==> src/rtl/mtc_builder_sync.sv <==
// -----------------------------------------------------------------------------
// mtc_builder_sync
// Pairs slc pipeline candidates with pt-calculation results and emits MTC
// packets. Each of the N_SL slots owns one slc input and one mtc output and
// runs an IDLE -> WAIT -> EMIT cycle: an slc word is latched, the slot waits
// for a valid ptcalc word on the thread named by the slc process-channel
// field, and then emits {valid, pt_ok, ptcalc word, slc word} for one cycle.
// A slot that waits TIMEOUT cycles emits with pt_ok=0 and a zero payload.
//
// Ports
//   clock        : single clock
//   rst          : synchronous, active-high reset
//   slc[i]       : slc candidate for slot i, MSB = valid
//   ptcalc[t]    : pt result for thread t, MSB = valid
//   mtc[i]       : registered packet of slot i, all-zero when not emitting
//   drop_cnt     : saturating count of slc words discarded by busy slots
//   timeout_cnt  : saturating count of slots that gave up waiting
//   busy[i]      : slot i is not IDLE
// -----------------------------------------------------------------------------
module mtc_builder_sync #(
  parameter int PTCALC_WIDTH = 20,  // ptcalc word width, MSB = valid
  parameter int SLC_WIDTH    = 24,  // slc word width, MSB = valid
  parameter int PCH_MSB      = 5,   // process-channel field in the slc word
  parameter int PCH_LSB      = 4,
  parameter int N_THREADS    = 3,
  parameter int N_SL         = 3,
  parameter int TIMEOUT      = 64,  // 1..1023
  parameter int CNT_WIDTH    = 16
) (
  input  logic                                 clock,
  input  logic                                 rst,
  input  logic [SLC_WIDTH-1:0]                 slc         [N_SL],
  input  logic [PTCALC_WIDTH-1:0]              ptcalc      [N_THREADS],
  output logic [SLC_WIDTH+PTCALC_WIDTH+1:0]    mtc         [N_SL],
  output logic [CNT_WIDTH-1:0]                 drop_cnt,
  output logic [CNT_WIDTH-1:0]                 timeout_cnt,
  output logic [N_SL-1:0]                      busy
);

  localparam int         PCH_W    = PCH_MSB - PCH_LSB + 1;
  localparam logic [9:0] TMO_LAST = 10'(TIMEOUT - 1);

  typedef enum logic [1:0] {
    IDLE = 2'd0,
    WAIT = 2'd1,
    EMIT = 2'd2
  } state_t;

  state_t                  state_r    [N_SL];
  state_t                  state_s    [N_SL];
  logic [PCH_W-1:0]        thread_r   [N_SL];
  logic [PCH_W-1:0]        thread_s   [N_SL];
  logic [9:0]              wait_cnt_r [N_SL];
  logic [9:0]              wait_cnt_s [N_SL];
  logic [SLC_WIDTH-1:0]    slc_r      [N_SL];
  logic [SLC_WIDTH-1:0]    slc_s      [N_SL];
  logic [PTCALC_WIDTH-1:0] pt_r       [N_SL];
  logic [PTCALC_WIDTH-1:0] pt_s       [N_SL];
  logic [N_SL-1:0]         pt_ok_r;
  logic [N_SL-1:0]         pt_ok_s;
  logic [N_SL-1:0]         drop_s;
  logic [N_SL-1:0]         tmo_s;

  // Add one per asserted event bit, holding at all-ones once reached.
  function automatic logic [CNT_WIDTH-1:0] sat_add(input logic [CNT_WIDTH-1:0] cnt,
                                                   input logic [N_SL-1:0] ev);
    logic [CNT_WIDTH-1:0] acc;
    acc = cnt;
    for (int k = 0; k < N_SL; k++) begin
      if (ev[k] && (acc != {CNT_WIDTH{1'b1}})) begin
        acc = acc + {{(CNT_WIDTH-1){1'b0}}, 1'b1};
      end else begin
        acc = acc;
      end
    end
    return acc;
  endfunction

  // Per-slot next-state logic, including the lowest-index-wins thread arbitration.
  always_comb begin
    logic [N_THREADS-1:0]    claimed;
    logic                    known;
    logic                    hit;
    logic [PTCALC_WIDTH-1:0] sel_pt;
    claimed = '0;
    drop_s  = '0;
    tmo_s   = '0;
    pt_ok_s = pt_ok_r;
    for (int i = 0; i < N_SL; i++) begin
      state_s[i]    = state_r[i];
      thread_s[i]   = thread_r[i];
      wait_cnt_s[i] = wait_cnt_r[i];
      slc_s[i]      = slc_r[i];
      pt_s[i]       = pt_r[i];
      known         = 1'b0;
      hit           = 1'b0;
      sel_pt        = '0;
      // A process channel outside 0..N_THREADS-1 has no thread to wait on.
      for (int t = 0; t < N_THREADS; t++) begin
        known = known | (slc[i][PCH_MSB:PCH_LSB] == PCH_W'(t));
      end
      // Slots are scanned in index order, so a thread already claimed this
      // cycle is invisible to higher-index slots.
      for (int t = 0; t < N_THREADS; t++) begin
        if ((state_r[i] == WAIT) && !hit && !claimed[t] &&
            (thread_r[i] == PCH_W'(t)) && ptcalc[t][PTCALC_WIDTH-1]) begin
          hit        = 1'b1;
          claimed[t] = 1'b1;
          sel_pt     = ptcalc[t];
        end else begin
          hit = hit;
        end
      end
      case (state_r[i])
        IDLE: begin
          if (slc[i][SLC_WIDTH-1]) begin
            slc_s[i]      = slc[i];
            thread_s[i]   = slc[i][PCH_MSB:PCH_LSB];
            wait_cnt_s[i] = 10'd0;
            pt_s[i]       = '0;
            pt_ok_s[i]    = 1'b0;
            state_s[i]    = known ? WAIT : EMIT;
          end else begin
            state_s[i] = IDLE;
          end
        end
        WAIT: begin
          wait_cnt_s[i] = wait_cnt_r[i] + 10'd1;
          drop_s[i]     = slc[i][SLC_WIDTH-1];
          if (hit) begin
            pt_s[i]    = sel_pt;
            pt_ok_s[i] = 1'b1;
            state_s[i] = EMIT;
          end else if (wait_cnt_r[i] == TMO_LAST) begin
            pt_s[i]    = '0;
            pt_ok_s[i] = 1'b0;
            tmo_s[i]   = 1'b1;
            state_s[i] = EMIT;
          end else begin
            state_s[i] = WAIT;
          end
        end
        EMIT: begin
          drop_s[i]  = slc[i][SLC_WIDTH-1];
          state_s[i] = IDLE;
        end
        default: begin
          state_s[i] = IDLE;
        end
      endcase
    end
  end

  // Slot state and latched entry registers.
  always_ff @(posedge clock) begin
    if (rst) begin
      for (int i = 0; i < N_SL; i++) begin
        state_r[i]    <= IDLE;
        thread_r[i]   <= '0;
        wait_cnt_r[i] <= 10'd0;
        slc_r[i]      <= '0;
        pt_r[i]       <= '0;
      end
      pt_ok_r <= '0;
    end else begin
      for (int i = 0; i < N_SL; i++) begin
        state_r[i]    <= state_s[i];
        thread_r[i]   <= thread_s[i];
        wait_cnt_r[i] <= wait_cnt_s[i];
        slc_r[i]      <= slc_s[i];
        pt_r[i]       <= pt_s[i];
      end
      pt_ok_r <= pt_ok_s;
    end
  end

  // Registered outputs: packets leave on the EMIT cycle, busy tracks next state.
  always_ff @(posedge clock) begin
    if (rst) begin
      for (int i = 0; i < N_SL; i++) begin
        mtc[i] <= '0;
      end
      busy        <= '0;
      drop_cnt    <= '0;
      timeout_cnt <= '0;
    end else begin
      for (int i = 0; i < N_SL; i++) begin
        mtc[i]  <= (state_r[i] == EMIT) ? {1'b1, pt_ok_r[i], pt_r[i], slc_r[i]} : '0;
        busy[i] <= (state_s[i] != IDLE);
      end
      drop_cnt    <= sat_add(drop_cnt, drop_s);
      timeout_cnt <= sat_add(timeout_cnt, tmo_s);
    end
  end

endmodule

==> config.mk <==
export PLATFORM = asap7
export DESIGN_NAME = mtc_builder_sync
export DESIGN_NICKNAME = d
export VERILOG_FILES = /design/src/rtl/mtc_builder_sync.sv
export SDC_FILE = /design/constraint.sdc
export NUM_CORES = 1
export LEC_CHECK = 0
export ABC_AREA = 1
export BUFFER_PORTS_ARGS = -buffer_cell BUFx2_ASAP7_75t_R
export CAP_MARGIN = 20
export CORE_ASPECT_RATIO = 0.8
export CORE_MARGIN = 2.5
export CORE_UTILIZATION = 46
export CORNER = BC
export DETAILED_ROUTE_END_ITERATION = 12
export GPL_TIMING_DRIVEN = 0
export PLACE_DENSITY = 0.73
export SYNTH_ARGS = -nofsm -noshare
export SYNTH_HDL_FRONTEND = slang
export SYNTH_SLANG_ARGS = --single-unit
==> constraint.sdc <==
# times in ps, capacitances in fF
create_clock -name clock -period 465 [get_ports clock]
set_input_delay 93 -clock clock [delete_from_list [all_inputs] [get_ports clock]]
set_output_delay 93 -clock clock [all_outputs]
set_load 0.5 [all_outputs]
Word-level counts from Yosys, hierarchy flattened
Memory sizes are Yosys's and may differ from the RTL's.
Index checks and enable logic that the tools add are counted.
{"block": "word_totals", "ff_bits": 176, "ramBits": 174, "n_memories": 5}
{"memory": "slc_r", "depth": 3, "width": 24, "read_ports": 3, "rd_clocked_by_memory_dff": 0, "write_ports": 3, "line": "55", "source": "logic [SLC_WIDTH-1:0] slc_r [N_SL];"}
{"memory": "pt_r", "depth": 3, "width": 20, "read_ports": 3, "rd_clocked_by_memory_dff": 0, "write_ports": 3, "line": "57", "source": "logic [PTCALC_WIDTH-1:0] pt_r [N_SL];"}
{"memory": "wait_cnt_r", "depth": 3, "width": 10, "read_ports": 3, "rd_clocked_by_memory_dff": 0, "write_ports": 3, "line": "53", "source": "logic [9:0] wait_cnt_r [N_SL];"}
{"memory": "state_r", "depth": 3, "width": 2, "read_ports": 3, "rd_clocked_by_memory_dff": 0, "write_ports": 3, "line": "49", "source": "state_t state_r [N_SL];"}
{"memory": "thread_r", "depth": 3, "width": 2, "read_ports": 3, "rd_clocked_by_memory_dff": 0, "write_ports": 3, "line": "51", "source": "logic [PCH_W-1:0] thread_r [N_SL];"}
{"block": "op_classes", "add_sub_neg": 9, "eq_ne": 33, "muxes": 123, "bitwise_logic": 24, "n_reduce_logical": 71}
{"operator": "2-to-1 mux 20 bit", "count": 21}
{"operator": "2-to-1 mux 24 bit", "count": 9}
{"operator": "2-to-1 mux 16 bit", "count": 10}
{"operator": "2-to-1 mux 46 bit", "count": 3}
{"operator": "one-hot mux 20 bit (2 select lines)", "count": 3}
{"operator": "adder 16 x 1 -> 16 bit (second input constant)", "count": 6}
{"operator": "!= test 16 bit (second input constant)", "count": 6}
{"operator": "2-to-1 mux 10 bit", "count": 6}
{"operator": "one-hot mux 10 bit (2 select lines)", "count": 3}
{"operator": "2-to-1 mux 2 bit", "count": 24}
{"operator": "2-to-1 mux 1 bit", "count": 38}
{"operator": "logical AND 1 bit", "count": 36}
{"operator": "adder 10 x 1 -> 10 bit (second input constant)", "count": 3}
{"operator": "== test 10 x 6 -> 1 bit (second input constant)", "count": 3}
{"operator": "OR 1 bit", "count": 21}
{"operator": "== test 2 x 1 -> 1 bit (second input constant)", "count": 9}
{"operator": "== test 2 bit (second input constant)", "count": 9}
{"operator": "logical NOT 2 bit", "count": 9}
{"operator": "one-hot mux 2 bit (2 select lines)", "count": 3}
{"operator": "nonzero test 2 bit", "count": 6}
{"operator": "OR reduction 2 bit", "count": 6}
{"operator": "logical NOT 1 bit", "count": 11}
{"operator": "!= test 3 x 1 -> 1 bit (second input constant)", "count": 3}
{"operator": "AND reduction 3 bit", "count": 3}
{"operator": "other kinds (3)", "count": 9}

Longest topological paths before layout
Gate-level depths: netlist of the first run.
{"block": "depth", "ltp_word": 30, "depth_mapped": 25}

Worst setup path before layout of the first run
Ideal clock, no wire load.
{"block": "synth_path", "path_type": "input to register", "start": "in ptcalc[39] (netlist bit)", "end": "reg timeout_cnt[9]", "setup_ps": 15.2, "arrival_time_ps": 450.7, "required_time_ps": 449.8, "slack_ps": -1.0, "cell_stages": 20, "path_cell_list": "AND2x2 > NAND2x1 > NAND2x1 > NOR3x2 > NAND2x2 > OAI21x1 > NAND2x2 > NAND2x1 > NOR2x2 > NAND2x2 > OAI21x1 > NOR2x1 > OAI21x1 > NOR2x2 > NAND2x2 > INVx2 > NAND2x1 > XOR2x2 > NOR2x1 > NOR2x1"}
{"block": "synth_via", "elab_chain_cells": 22, "word_cells_on_any_way": 53, "classes_between": "add/sub: 2; eq/ne: 2; mux: 21; reduce/logical: 28"}
{"item": "start: declaration", "line": "33", "source": "input logic [PTCALC_WIDTH-1:0] ptcalc [N_THREADS],"}
{"item": "branches (longest 21 deep; another with 2-to-1 mux 16 bit)"}
{"item": "2-to-1 mux 16 bit *", "line": "70", "source": "if (ev[k] && (acc != {CNT_WIDTH{1'b1}})) begin"}
{"item": "end signal: assignment", "line": "192", "source": "timeout_cnt <= sat_add(timeout_cnt, tmo_s);"}
{"item": "end: declaration", "line": "36", "source": "output logic [CNT_WIDTH-1:0] timeout_cnt,"}
Every way passes the cells marked *. The select of a mux whose other input is x is not followed.
A chain may end at the register's enable or synchronous reset.

==> results.yml, run 1 <==
layout:
  fillers: 2846
  fin_util_pct: 54.94
  final_common_cell: "BUFx2"
  multi_input_area_um2: 144.3
  final_cell_mix: "386 x BUFx2, 359 x INVx1, 336 x NOR2x1"
  fin_nets: 2699
  area_delta_synth_final_pct: 16.86
  antenna-diode-count: 0
  drive_above_1_share_pct: 34.38
  seqCellArea_um2: 98.69
synthesis:
  syn_inst: 2165
  ys_ff_latch: 338
  synth_area_um2: 265.2
  synth_fp_nets: 2299
  yosysSeqAreaShare_pct: 37.17
  ys_warn_count: 6
  synth.avg_cell_area_um2: 0.1225
  synth.distinct_cells: 38
setup_path:
  crit_arrival_ps: 515
  critPathRequiredTime_ps: 528
  end_kind: "register"
  r2r_start: "state_r[0][0]"
  crit_path_start_kind: "register"
  setup.worst_path.start: "state_r[0][0]"
  worstSetupPathType: "reg2reg"
  crit_fanout: 10
detailed_routing:
  ant_nets: 0
  dr.pass1.iters: 4
  drc: 0
  wire_per_inst_um: 2.480
  dr_total_vias: 19760
  routed_wl_um: 6876
  dr.first_iter.drc_count: 371
  vias_per_cell: 7.126
sta:
  max-slew-margin-rel_pct: 74.18
  fin_crit_sh_pct: 97.31
  setup_ws_ps: 12.49
  setup_violations: 0
  drv_slew: 0
  final.min_clock_period_ps: 452.5
  clock.fmax_mhz: 2210
  finClkSkew_ps: 7.125
  hold_violations: 0
  worstMarginPinSlew_ps: 82.63
place:
  dp_hpwl_um: 5532
  gp_congestion: 0.6042
  port_buffers: 305
  pre_cts_slack_ps: -67.48
status:
  status: "finished clean"
power:
  vdd_drop_max_mv: 6.912
  power_w: 0.002397
  p_switching_w: 0.0006099
  p_leak_nw: 197.4
  comb_power_share_pct: 13.5
  power-per-cell-area_mw_per_mm2: 7733
  switching_share_pct: 25.45
  internal_power_w: 0.001786
  pwr-share-seq_pct: 50.0
  clkPwrFrac_pct: 36.6
grt:
  grt_pass1_vias: 17800
  track_usage_pct: 9.316
  grt_pass1_wl_um: 10040
  overflow: 0
  grt_max_degree: 28
clock_tree:
  cts_max_path_buffers: 3
  ctsHoldBuffers: 0
  cts_tree: "done"
  clk_pin_slew_ps: 16
  cts_made_buffers: 18
  clk_latency_ps: 69
  root_buffer: "BUFx8"
  cts_sinks: 338
  htreeDepth: 1
floorplan:
  die_h_um: 26.48
  core_area_um2: 564.1
  dieArea_um2: 843.1
  initial_utilization_pct: 47.01
  io_pins: 307
  placementRows: 78
  die_w_um: 31.84
worst_hold_path:
  hold_start: "pt_r[0][54]"
  holdCritPathClass: "reg2reg"
job:
  max_cap_viol_count: 0
[critical path: stages, from the launching register on]
cell and delay [ps]:
DFFHQNx1 39, BUFx6f 19, INVx4 9, NAND2x2 10, BUFx6f 14, NOR2x2 13, NOR2x2 13, NAND3x2 24
NOR3x2 27, BUFx6f 22, NAND2x1 16, AOI21x1 11, NAND2x1 13, NOR2x1 15, AOI21x1 23, BUFx3 19
NOR2x1 11, OAI21x1 20, NOR2x2 22, NAND2x2 16, INVx2 13, NAND2x1 16, XOR2x2 28, NOR2x1 8
NOR2x1 9
[state kept, by name (all words and copies together), names as in the netlist]
signal       count
wait_cnt_r      30
drop_cnt        16
pt_ok_r          3
mtc            135
busy             3
slc_r           72
state_r          6
pt_r            57
timeout_cnt     16
[path summary, 6_finish.rpt]
path | to | slack [ps] | cells after the start
max | timeout_cnt[9] | 12 | 24
min | mtc[38] | 32 | 1
max reg2reg | timeout_cnt[9] | 12 | 24
min reg2reg | mtc[38] | 32 | 1
[final cells by class]
cell class,count,area share [%]
multi-input combinational,1366,46.56
sequential,338,31.85
timing repair buffer,379,9.358
inverter,372,5.340
clock buffer,27,2.484
buffer,90,2.329
tap,196,1.844
clock inverter,5,0.2399
[power by group through the flow]
stage	registers, W	clock network (W)	logic (W)
after floorplan	0.00123	0	0.000240
after global placement	0.00123	0	0.000306
after detailed placement	0.00124	0	0.000310
after CTS	0.00120	0.000883	0.000319
after global routing	0.00120	0.000911	0.000336
final	0.00120	0.000876	0.000323
[layer usage]
layer	GRT usage [%]	wire, µm
M6	0	0
M4	3.242	838
M7	0	0
M5	2.714	342
M3	18.17	3165
M2	21.30	2529
[stage by stage]
step | TNS [ps] | hold WS (ps) | instances | cell area (µm²)
3_5_place_dp | -1570 | 36.21 | 2666 | 293.1
2_1_floorplan | 0 | 35.24 | 2165 | 265.2
3_3_place_gp | -1430 | 35.69 | 2666 | 293.1
5_1_grt | -6.096 | 32.83 | 2773 | 309.9
6_report | 0 | 32.25 | 2773 | 309.9
4_1_cts | -0.8853 | 32.73 | 2723 | 304.8
[kinds of logic (layout without fill, tap and decap cells)]
kind of cell / after synthesis / after routing / share of synthesized area, %
flops: 338 / 338 / 37.17
compound gates: 455 / 455 / 19.33
xor+xnor: 53 / 53 / 3.205
buf+inv: 462 / 873 / 8.939
simple gates: 857 / 858 / 31.36
[cells in the mapped netlist, drive strengths merged]
master	number	share of area [%]
NOR3	20	1.4
AO221	21	1.2
DFFHQN	338	37
OR3	4	0.13
NAND3	47	3.0
AND4	10	0.38
AOI211	3	0.20
AOI21	76	3.3
AO22	17	0.84
AO21	59	1.9
AO32	34	1.5
AND3	33	1.1
OA21	81	3.1
OAI21	63	2.8
OR5	2	0.088
XOR2	51	3.1
NOR2	360	12
OA211	99	4.4
AND5	2	0.088
NAND2	306	10
OR4	2	0.077
OAI22	2	0.11
BUF	90	2.7
XNOR2	2	0.12
INV	372	6.2
AND2	71	2.4
[repair_timing]
action,4_1_cts,5_1_grt
gates resized for setup,13,16
setup buffers,24,50
gates cloned,1,0
endpoints found under the setup margin,32,31
pin swaps,13,25
Power figures use the tool's default switching activity.
==> run 2: changes to the inputs <==
--- a/config.mk
+++ b/config.mk
@@ -6,7 +6,7 @@
 export NUM_CORES = 1
 export LEC_CHECK = 0
 export ABC_AREA = 1
-export BUFFER_PORTS_ARGS = -buffer_cell BUFx2_ASAP7_75t_R
+export BUFFER_PORTS_ARGS = -buffer_cell BUFx3_ASAP7_75t_R
 export CAP_MARGIN = 20
 export CORE_ASPECT_RATIO = 0.8
 export CORE_MARGIN = 2.5
==> run 2 against run 1 <==
Against the previous run:
- sequential power about the same
- final cell count down 0.43%
- critical endpoint is now timeout_cnt[14]
- first-iteration DRC count increased by 23%
- sequential share of layout area down 0.43 points
- largest cell class unchanged
- combinational power is 3% higher
- largest power group unchanged
- global-route usage about the same
- non-clock buffer count is 13 lower
- wire length is 0.39% lower
- die area is the same
- clock skew grew 0.72 ps
==> results.yml, run 2 (synthesis gave the netlist of run 1 again) <==
setup_path:
  reg2reg_depth: 24
  r2r_start: "timeout_cnt[1]"
  critPathRequiredTime_ps: 520
  crit_fanout: 7
  r2r-end: "timeout_cnt[14]"
  end_kind: "register"
  crit_path_start_kind: "register"
  r2r_setup_slack_ps: 9
  worstSetupPathType: "reg2reg"
  crit_arrival_ps: 511
layout:
  largest_register: "mtc"
  final_cell_count_no_fill: 2761
  antenna-diode-count: 0
  top_regs: "mtc: 135 flops, slc_r: 72 flops, pt_r: 57 flops"
  drive_above_1_share_pct: 34.35
  final_cell_mix: "362 x BUFx3, 357 x INVx1, 334 x NOR2x1"
  largest_reg_flops: 135
  fin_nets: 2687
  fillers: 2882
  fin_util_pct: 55.69
  area_delta_synth_final_pct: 18.46
  final_common_cell: "BUFx3"
clock_tree:
  clk_latency_ps: 71
  root_buffer: "BUFx8"
  cts_made_buffers: 19
  cts_sinks: 338
  cts_tree: "done"
  ctsHoldBuffers: 0
  htreeDepth: 1
  clk_pin_slew_ps: 17
  cts_max_path_buffers: 3
detailed_routing:
  dr.pass1.iters: 5
  dr_total_vias: 19670
  vias_per_cell: 7.126
  ant_nets: 0
  dr.first_iter.drc_count: 458
  drc: 0
  routed_wl_um: 6849
  wire_per_inst_um: 2.481
power:
  p_leak_nw: 205.5
  vdd_drop_max_mv: 5.199
  power-per-cell-area_mw_per_mm2: 7704
  internal_power_w: 0.001787
  p_switching_w: 0.0006326
  clkPwrFrac_pct: 36.7
  comb_power_share_pct: 13.8
  switching_share_pct: 26.14
  pwr-share-seq_pct: 49.5
sta:
  finalSetupTns_ps: 0
  drv_slew: 0
  final.min_clock_period_ps: 455.9
  worstMarginPinSlew_ps: 66.51
  fin_crit_sh_pct: 98.05
  setup_ws_ps: 9.088
  hold_ws_ps: 32.59
  setup_violations: 0
  clock.fmax_mhz: 2193
  hold_violations: 0
  max-slew-margin-rel_pct: 79.22
  finClkSkew_ps: 7.845
place:
  dp_hpwl_um: 5556
  port_buffers: 305
  pre_cts_slack_ps: -63.09
  gp_congestion: 0.6069
  placedCellCount: 2666
grt:
  grt_pass1_wl_um: 10050
  overflow: 0
  grt_max_degree: 27
  grt_pass1_vias: 17770
  track_usage_pct: 9.341
worst_hold_path:
  min_path_cells: 1
  holdPathEnd: "mtc[120]"
  hold_start: "pt_r[0][4]"
  holdCritPathClass: "reg2reg"
floorplan:
  die_w_um: 31.84
  dieArea_um2: 843.1
  placementRows: 78
  core_area_um2: 564.1
  io_pins: 307
  initial_utilization_pct: 47.01
  die_h_um: 26.48
status:
  status: "finished clean"
job:
  max_cap_viol_count: 0
==> run 2: cell types whose count changed in the layout (fill, tap and decap cells not counted), moves of 2 or more <==
cell,change
NAND3x2,+3
INVx5,-2
NOR2x1,-2
NOR2x2,+2
INVx3,+2
BUFx3,+291
INVx1,-2
CKINVDCx8,+3
BUFx2,-305
NAND3x1,-3
==> run 2: worst max path at each step <==
stage	startpoint	endpoint	slack, ps	cells past startpoint
2_1_floorplan	ptcalc[39]	timeout_cnt[9]	0.2	20
3_3_place_gp	ptcalc[39]	timeout_cnt[10]	-63	20
3_5_place_dp	ptcalc[39]	timeout_cnt[10]	-63	20
4_1_cts	state_r[0][1]	drop_cnt[9]	0.3	24
5_1_grt	state_r[0][1]	drop_cnt[9]	-2	23
6_report	timeout_cnt[1]	timeout_cnt[14]	9	24
==> run 2: power groups by stage <==
stage | logic (W) | clock network, W | registers (W)
2_1_floorplan | 0.000240 | 0 | 0.00123
3_3_place_gp | 0.000317 | 0 | 0.00123
3_5_place_dp | 0.000321 | 0 | 0.00123
4_1_cts | 0.000326 | 0.000894 | 0.00120
5_1_grt | 0.000348 | 0.000924 | 0.00120
6_report | 0.000334 | 0.000888 | 0.00120
==> run 2: worst max-delay path, stage by stage (launching register included) <==
cell and delay, ps:
DFFHQNx1 40, BUFx6f 16, NOR2x2 12, NAND2x2 18
NOR2x2 16, NAND2x2 18, NOR2x2 20, INVx4 14
NAND3x2 15, BUFx3 20, NAND2x2 10, AOI21x1 14
NAND2x2 19, NOR2x2 15, BUFx3 18, NAND3x1 16
XOR2x2 30, NAND2x1 16, INVx1 13, NAND2x1 18
NOR2x1 14, AOI21x1 13, BUFx6f 18, OAI21x1 9
NOR2x1 13
==> run 2: repair_timing <==
action	CTS	global route
cloned	1	0
pin swaps	12	25
gates resized for setup	13	24
endpoints found under the setup margin	32	31
setup buffers	20	41
==> run 2: final cells by class <==
| type | instances | area [µm²] | share of cell area [%] |
|---|---|---|---|
| Clock buffer | 26 | 7.377 | 2.348 |
| Multi-Input combinational cell | 1366 | 144.7 | 46.07 |
| Buffer | 90 | 7.217 | 2.297 |
| Clock inverter | 7 | 1.473 | 0.4687 |
| Sequential cell | 338 | 98.69 | 31.42 |
| Inverter | 372 | 16.59 | 5.281 |
| Tap cell | 196 | 5.715 | 1.819 |
| Timing Repair Buffer | 366 | 32.37 | 10.30 |
==> run 2: metal layers <==
metal  GRT usage [%]  wire length [µm]  vias to the layer above
M5             2.962               358                        6
M2             21.20              2517                    10510
M7                 0                 0                        -
M6                 0                 0                        4
M4             3.529               867                      255
M1                 -                 -                     7635
M3             17.97              3105                     1268
==> run 2: stage by stage <==
step / cell area, µm² / power [W]
floorplan: 265.2 / 0.001471
global placement: 297.6 / 0.001552
detailed placement: 297.6 / 0.001556
CTS: 309.1 / 0.002420
global route: 314.2 / 0.002470
finish: 314.2 / 0.002420
==> run 3: changes to the inputs <==
--- a/config.mk
+++ b/config.mk
@@ -15,6 +15,7 @@
 export DETAILED_ROUTE_END_ITERATION = 12
 export GPL_TIMING_DRIVEN = 0
 export PLACE_DENSITY = 0.73
+export RECOVER_POWER = 50
 export SYNTH_ARGS = -nofsm -noshare
 export SYNTH_HDL_FRONTEND = slang
 export SYNTH_SLANG_ARGS = --single-unit
==> run 3 against run 2 <==
Against the previous run:
- register-to-register slack is essentially flat
- critical endpoint unchanged
- non-clock buffer count stayed put
- clock-buffer cell count unchanged
- critical path depth stayed put
- combinational power hardly changed
- first-iteration DRC count decreased by 10%
==> results.yml, run 3 (synthesis gave the netlist of run 1 again) <==
floorplan:
  initial_utilization_pct: 47.01
  core_area_um2: 564.1
  placementRows: 78
  die_h_um: 26.48
  die_w_um: 31.84
  io_pins: 307
  dieArea_um2: 843.1
detailed_routing:
  ant_nets: 0
  dr_total_vias: 19670
  dr.pass1.iters: 4
  wl_m2_um: 2515
  wl_m3_um: 3105
  drc: 0
  wire_per_inst_um: 2.479
  vias_per_cell: 7.123
  routed_wl_um: 6845
  m4_length_um: 865
  dr.first_iter.drc_count: 410
layout:
  drive_above_1_share_pct: 34.35
  multi_input_area_um2: 144.7
  largest_register: "mtc"
  antenna-diode-count: 0
  fin_nets: 2687
  seqCellArea_um2: 98.69
  final_cell_mix: "357 x INVx1, 337 x BUFx3, 334 x NOR2x1"
  top_regs: "mtc: 135 flops, slc_r: 72 flops, pt_r: 57 flops"
  final_common_cell: "INVx1"
  fillers: 2889
  final_cell_count_no_fill: 2761
  largest_reg_flops: 135
  area_delta_synth_final_pct: 18.32
  fin_util_pct: 55.63
sta:
  finClkSkew_ps: 7.829
  finalSetupTns_ps: 0
  drv_slew: 0
  setup_violations: 0
  fin_crit_sh_pct: 97.97
  worstMarginPinSlew_ps: 66.50
  max-slew-margin-rel_pct: 79.22
  hold_ws_ps: 32.53
  final.min_clock_period_ps: 455.6
  hold_violations: 0
  setup_ws_ps: 9.450
  clock.fmax_mhz: 2195
clock_tree:
  cts_max_path_buffers: 3
  cts_made_buffers: 19
  ctsHoldBuffers: 0
  cts_tree: "done"
  htreeDepth: 1
  root_buffer: "BUFx8"
  clk_pin_slew_ps: 17
  clk_latency_ps: 71
  cts_sinks: 338
setup_path:
  crit_path_start_kind: "register"
  r2r-end: "timeout_cnt[14]"
  r2r_setup_slack_ps: 9
  cpPeakStageDelay_ps: 40
  r2r_start: "timeout_cnt[1]"
  crit_arrival_ps: 511
  setup.worst_path.start: "timeout_cnt[1]"
  end_kind: "register"
  worstSetupPathType: "reg2reg"
  cp_cell_sequence: "BUFx6f -> NOR2x2 -> NAND2x2 -> NOR2x2 -> NAND2x2 -> NOR2x2 -> INVx4 -> NAND3x2 -> BUFx3 -> NAND2x2 -> AOI21x1 -> NAND2x2 -> NOR2x2 -> BUFx3 -> NAND3x1 -> XOR2x2 -> NAND2x1 -> INVx1 -> NAND2x1 -> NOR2x1 -> AOI21x1 -> BUFx6f -> OAI21x1 -> NOR2x1"
  crit_fanout: 7
  slowest_stage: "DFFHQNx1"
  reg2reg_depth: 24
  critPathRequiredTime_ps: 521
  endpoint: "timeout_cnt[14]"
grt:
  overflow: 0
  grt_max_degree: 27
  grt_pass1_wl_um: 10050
  track_usage_pct: 9.341
  grt_pass1_vias: 17770
place:
  pre_cts_slack_ps: -63.09
  dp_hpwl_um: 5556
  port_buffers: 305
  gp_congestion: 0.6069
  placedCellCount: 2666
job:
  max_cap_viol_count: 0
worst_hold_path:
  holdCritPathClass: "reg2reg"
  min_path_cells: 1
power:
  p_leak_nw: 204.6
  power-per-cell-area_mw_per_mm2: 7711
  vdd_drop_max_mv: 5.199
status:
  status: "finished clean"
==> run 3: per-layer routing <==
layer | global-route usage, % | part of all wire, %
M2 | 21.20 | 37
M6 | 0 | 0
M7 | 0 | 0
M3 | 17.97 | 45
M4 | 3.529 | 13
M5 | 2.962 | 5.2
==> run 3: layout make-up <==
type	count	share of cell area, %
well taps	196	1.821
plain buffers	90	2.300
clock buffers	26	2.351
clock inverters	7	0.4693
flip-flops and latches	338	31.45
inverters	372	5.288
multi-input cells	1366	46.12
repair buffers	366	10.20
==> run 3: worst min path at each step <==
stage	startpoint	end	slack [ps]
3_3_place_gp	pt_r[0][55]	mtc[39]	36
4_1_cts	slc[46]	slc_r[0][46]	33
3_5_place_dp	pt_r[0][53]	mtc[37]	36
6_report	pt_r[0][4]	mtc[120]	33
2_1_floorplan	pt_r[0][40]	mtc[24]	35
5_1_grt	slc[42]	slc_r[0][42]	31
==> run 3: critical path, delay by kind of cell (launching register included) <==
kind                      cells  cell delay, ps
xor gates and xnor gates      1              29
DFF                           1              40
AOI/OAI and AO/OA             3              36
and+or+nand+nor              14             221
buffers and inverters         6              99
==> run 3: power by group <==
group          total (W)  internal, W  leakage (nW)  switching, W
Combinational   0.000333     0.000158           141      0.000175
Sequential       0.00120      0.00116          55.7     0.0000367
Clock           0.000888     0.000468          8.21      0.000420
Total            0.00242      0.00179           205      0.000633
==> run 3: what timing repair did <==
item,in CTS,in global routing
resized for setup,13,24
setup buffers,20,41
pin swaps,12,25
cloned,1,0
setup endpoints to repair,32,31
==> run 3: stage by stage <==
| stage | cell area (µm²) | power (W) |
|---|---|---|
| finish | 313.8 | 0.002420 |
| floorplan | 265.2 | 0.001471 |
| global route | 313.8 | 0.002469 |
| CTS | 309.1 | 0.002420 |
| detailed placement | 297.6 | 0.001556 |
| global placement | 297.6 | 0.001552 |
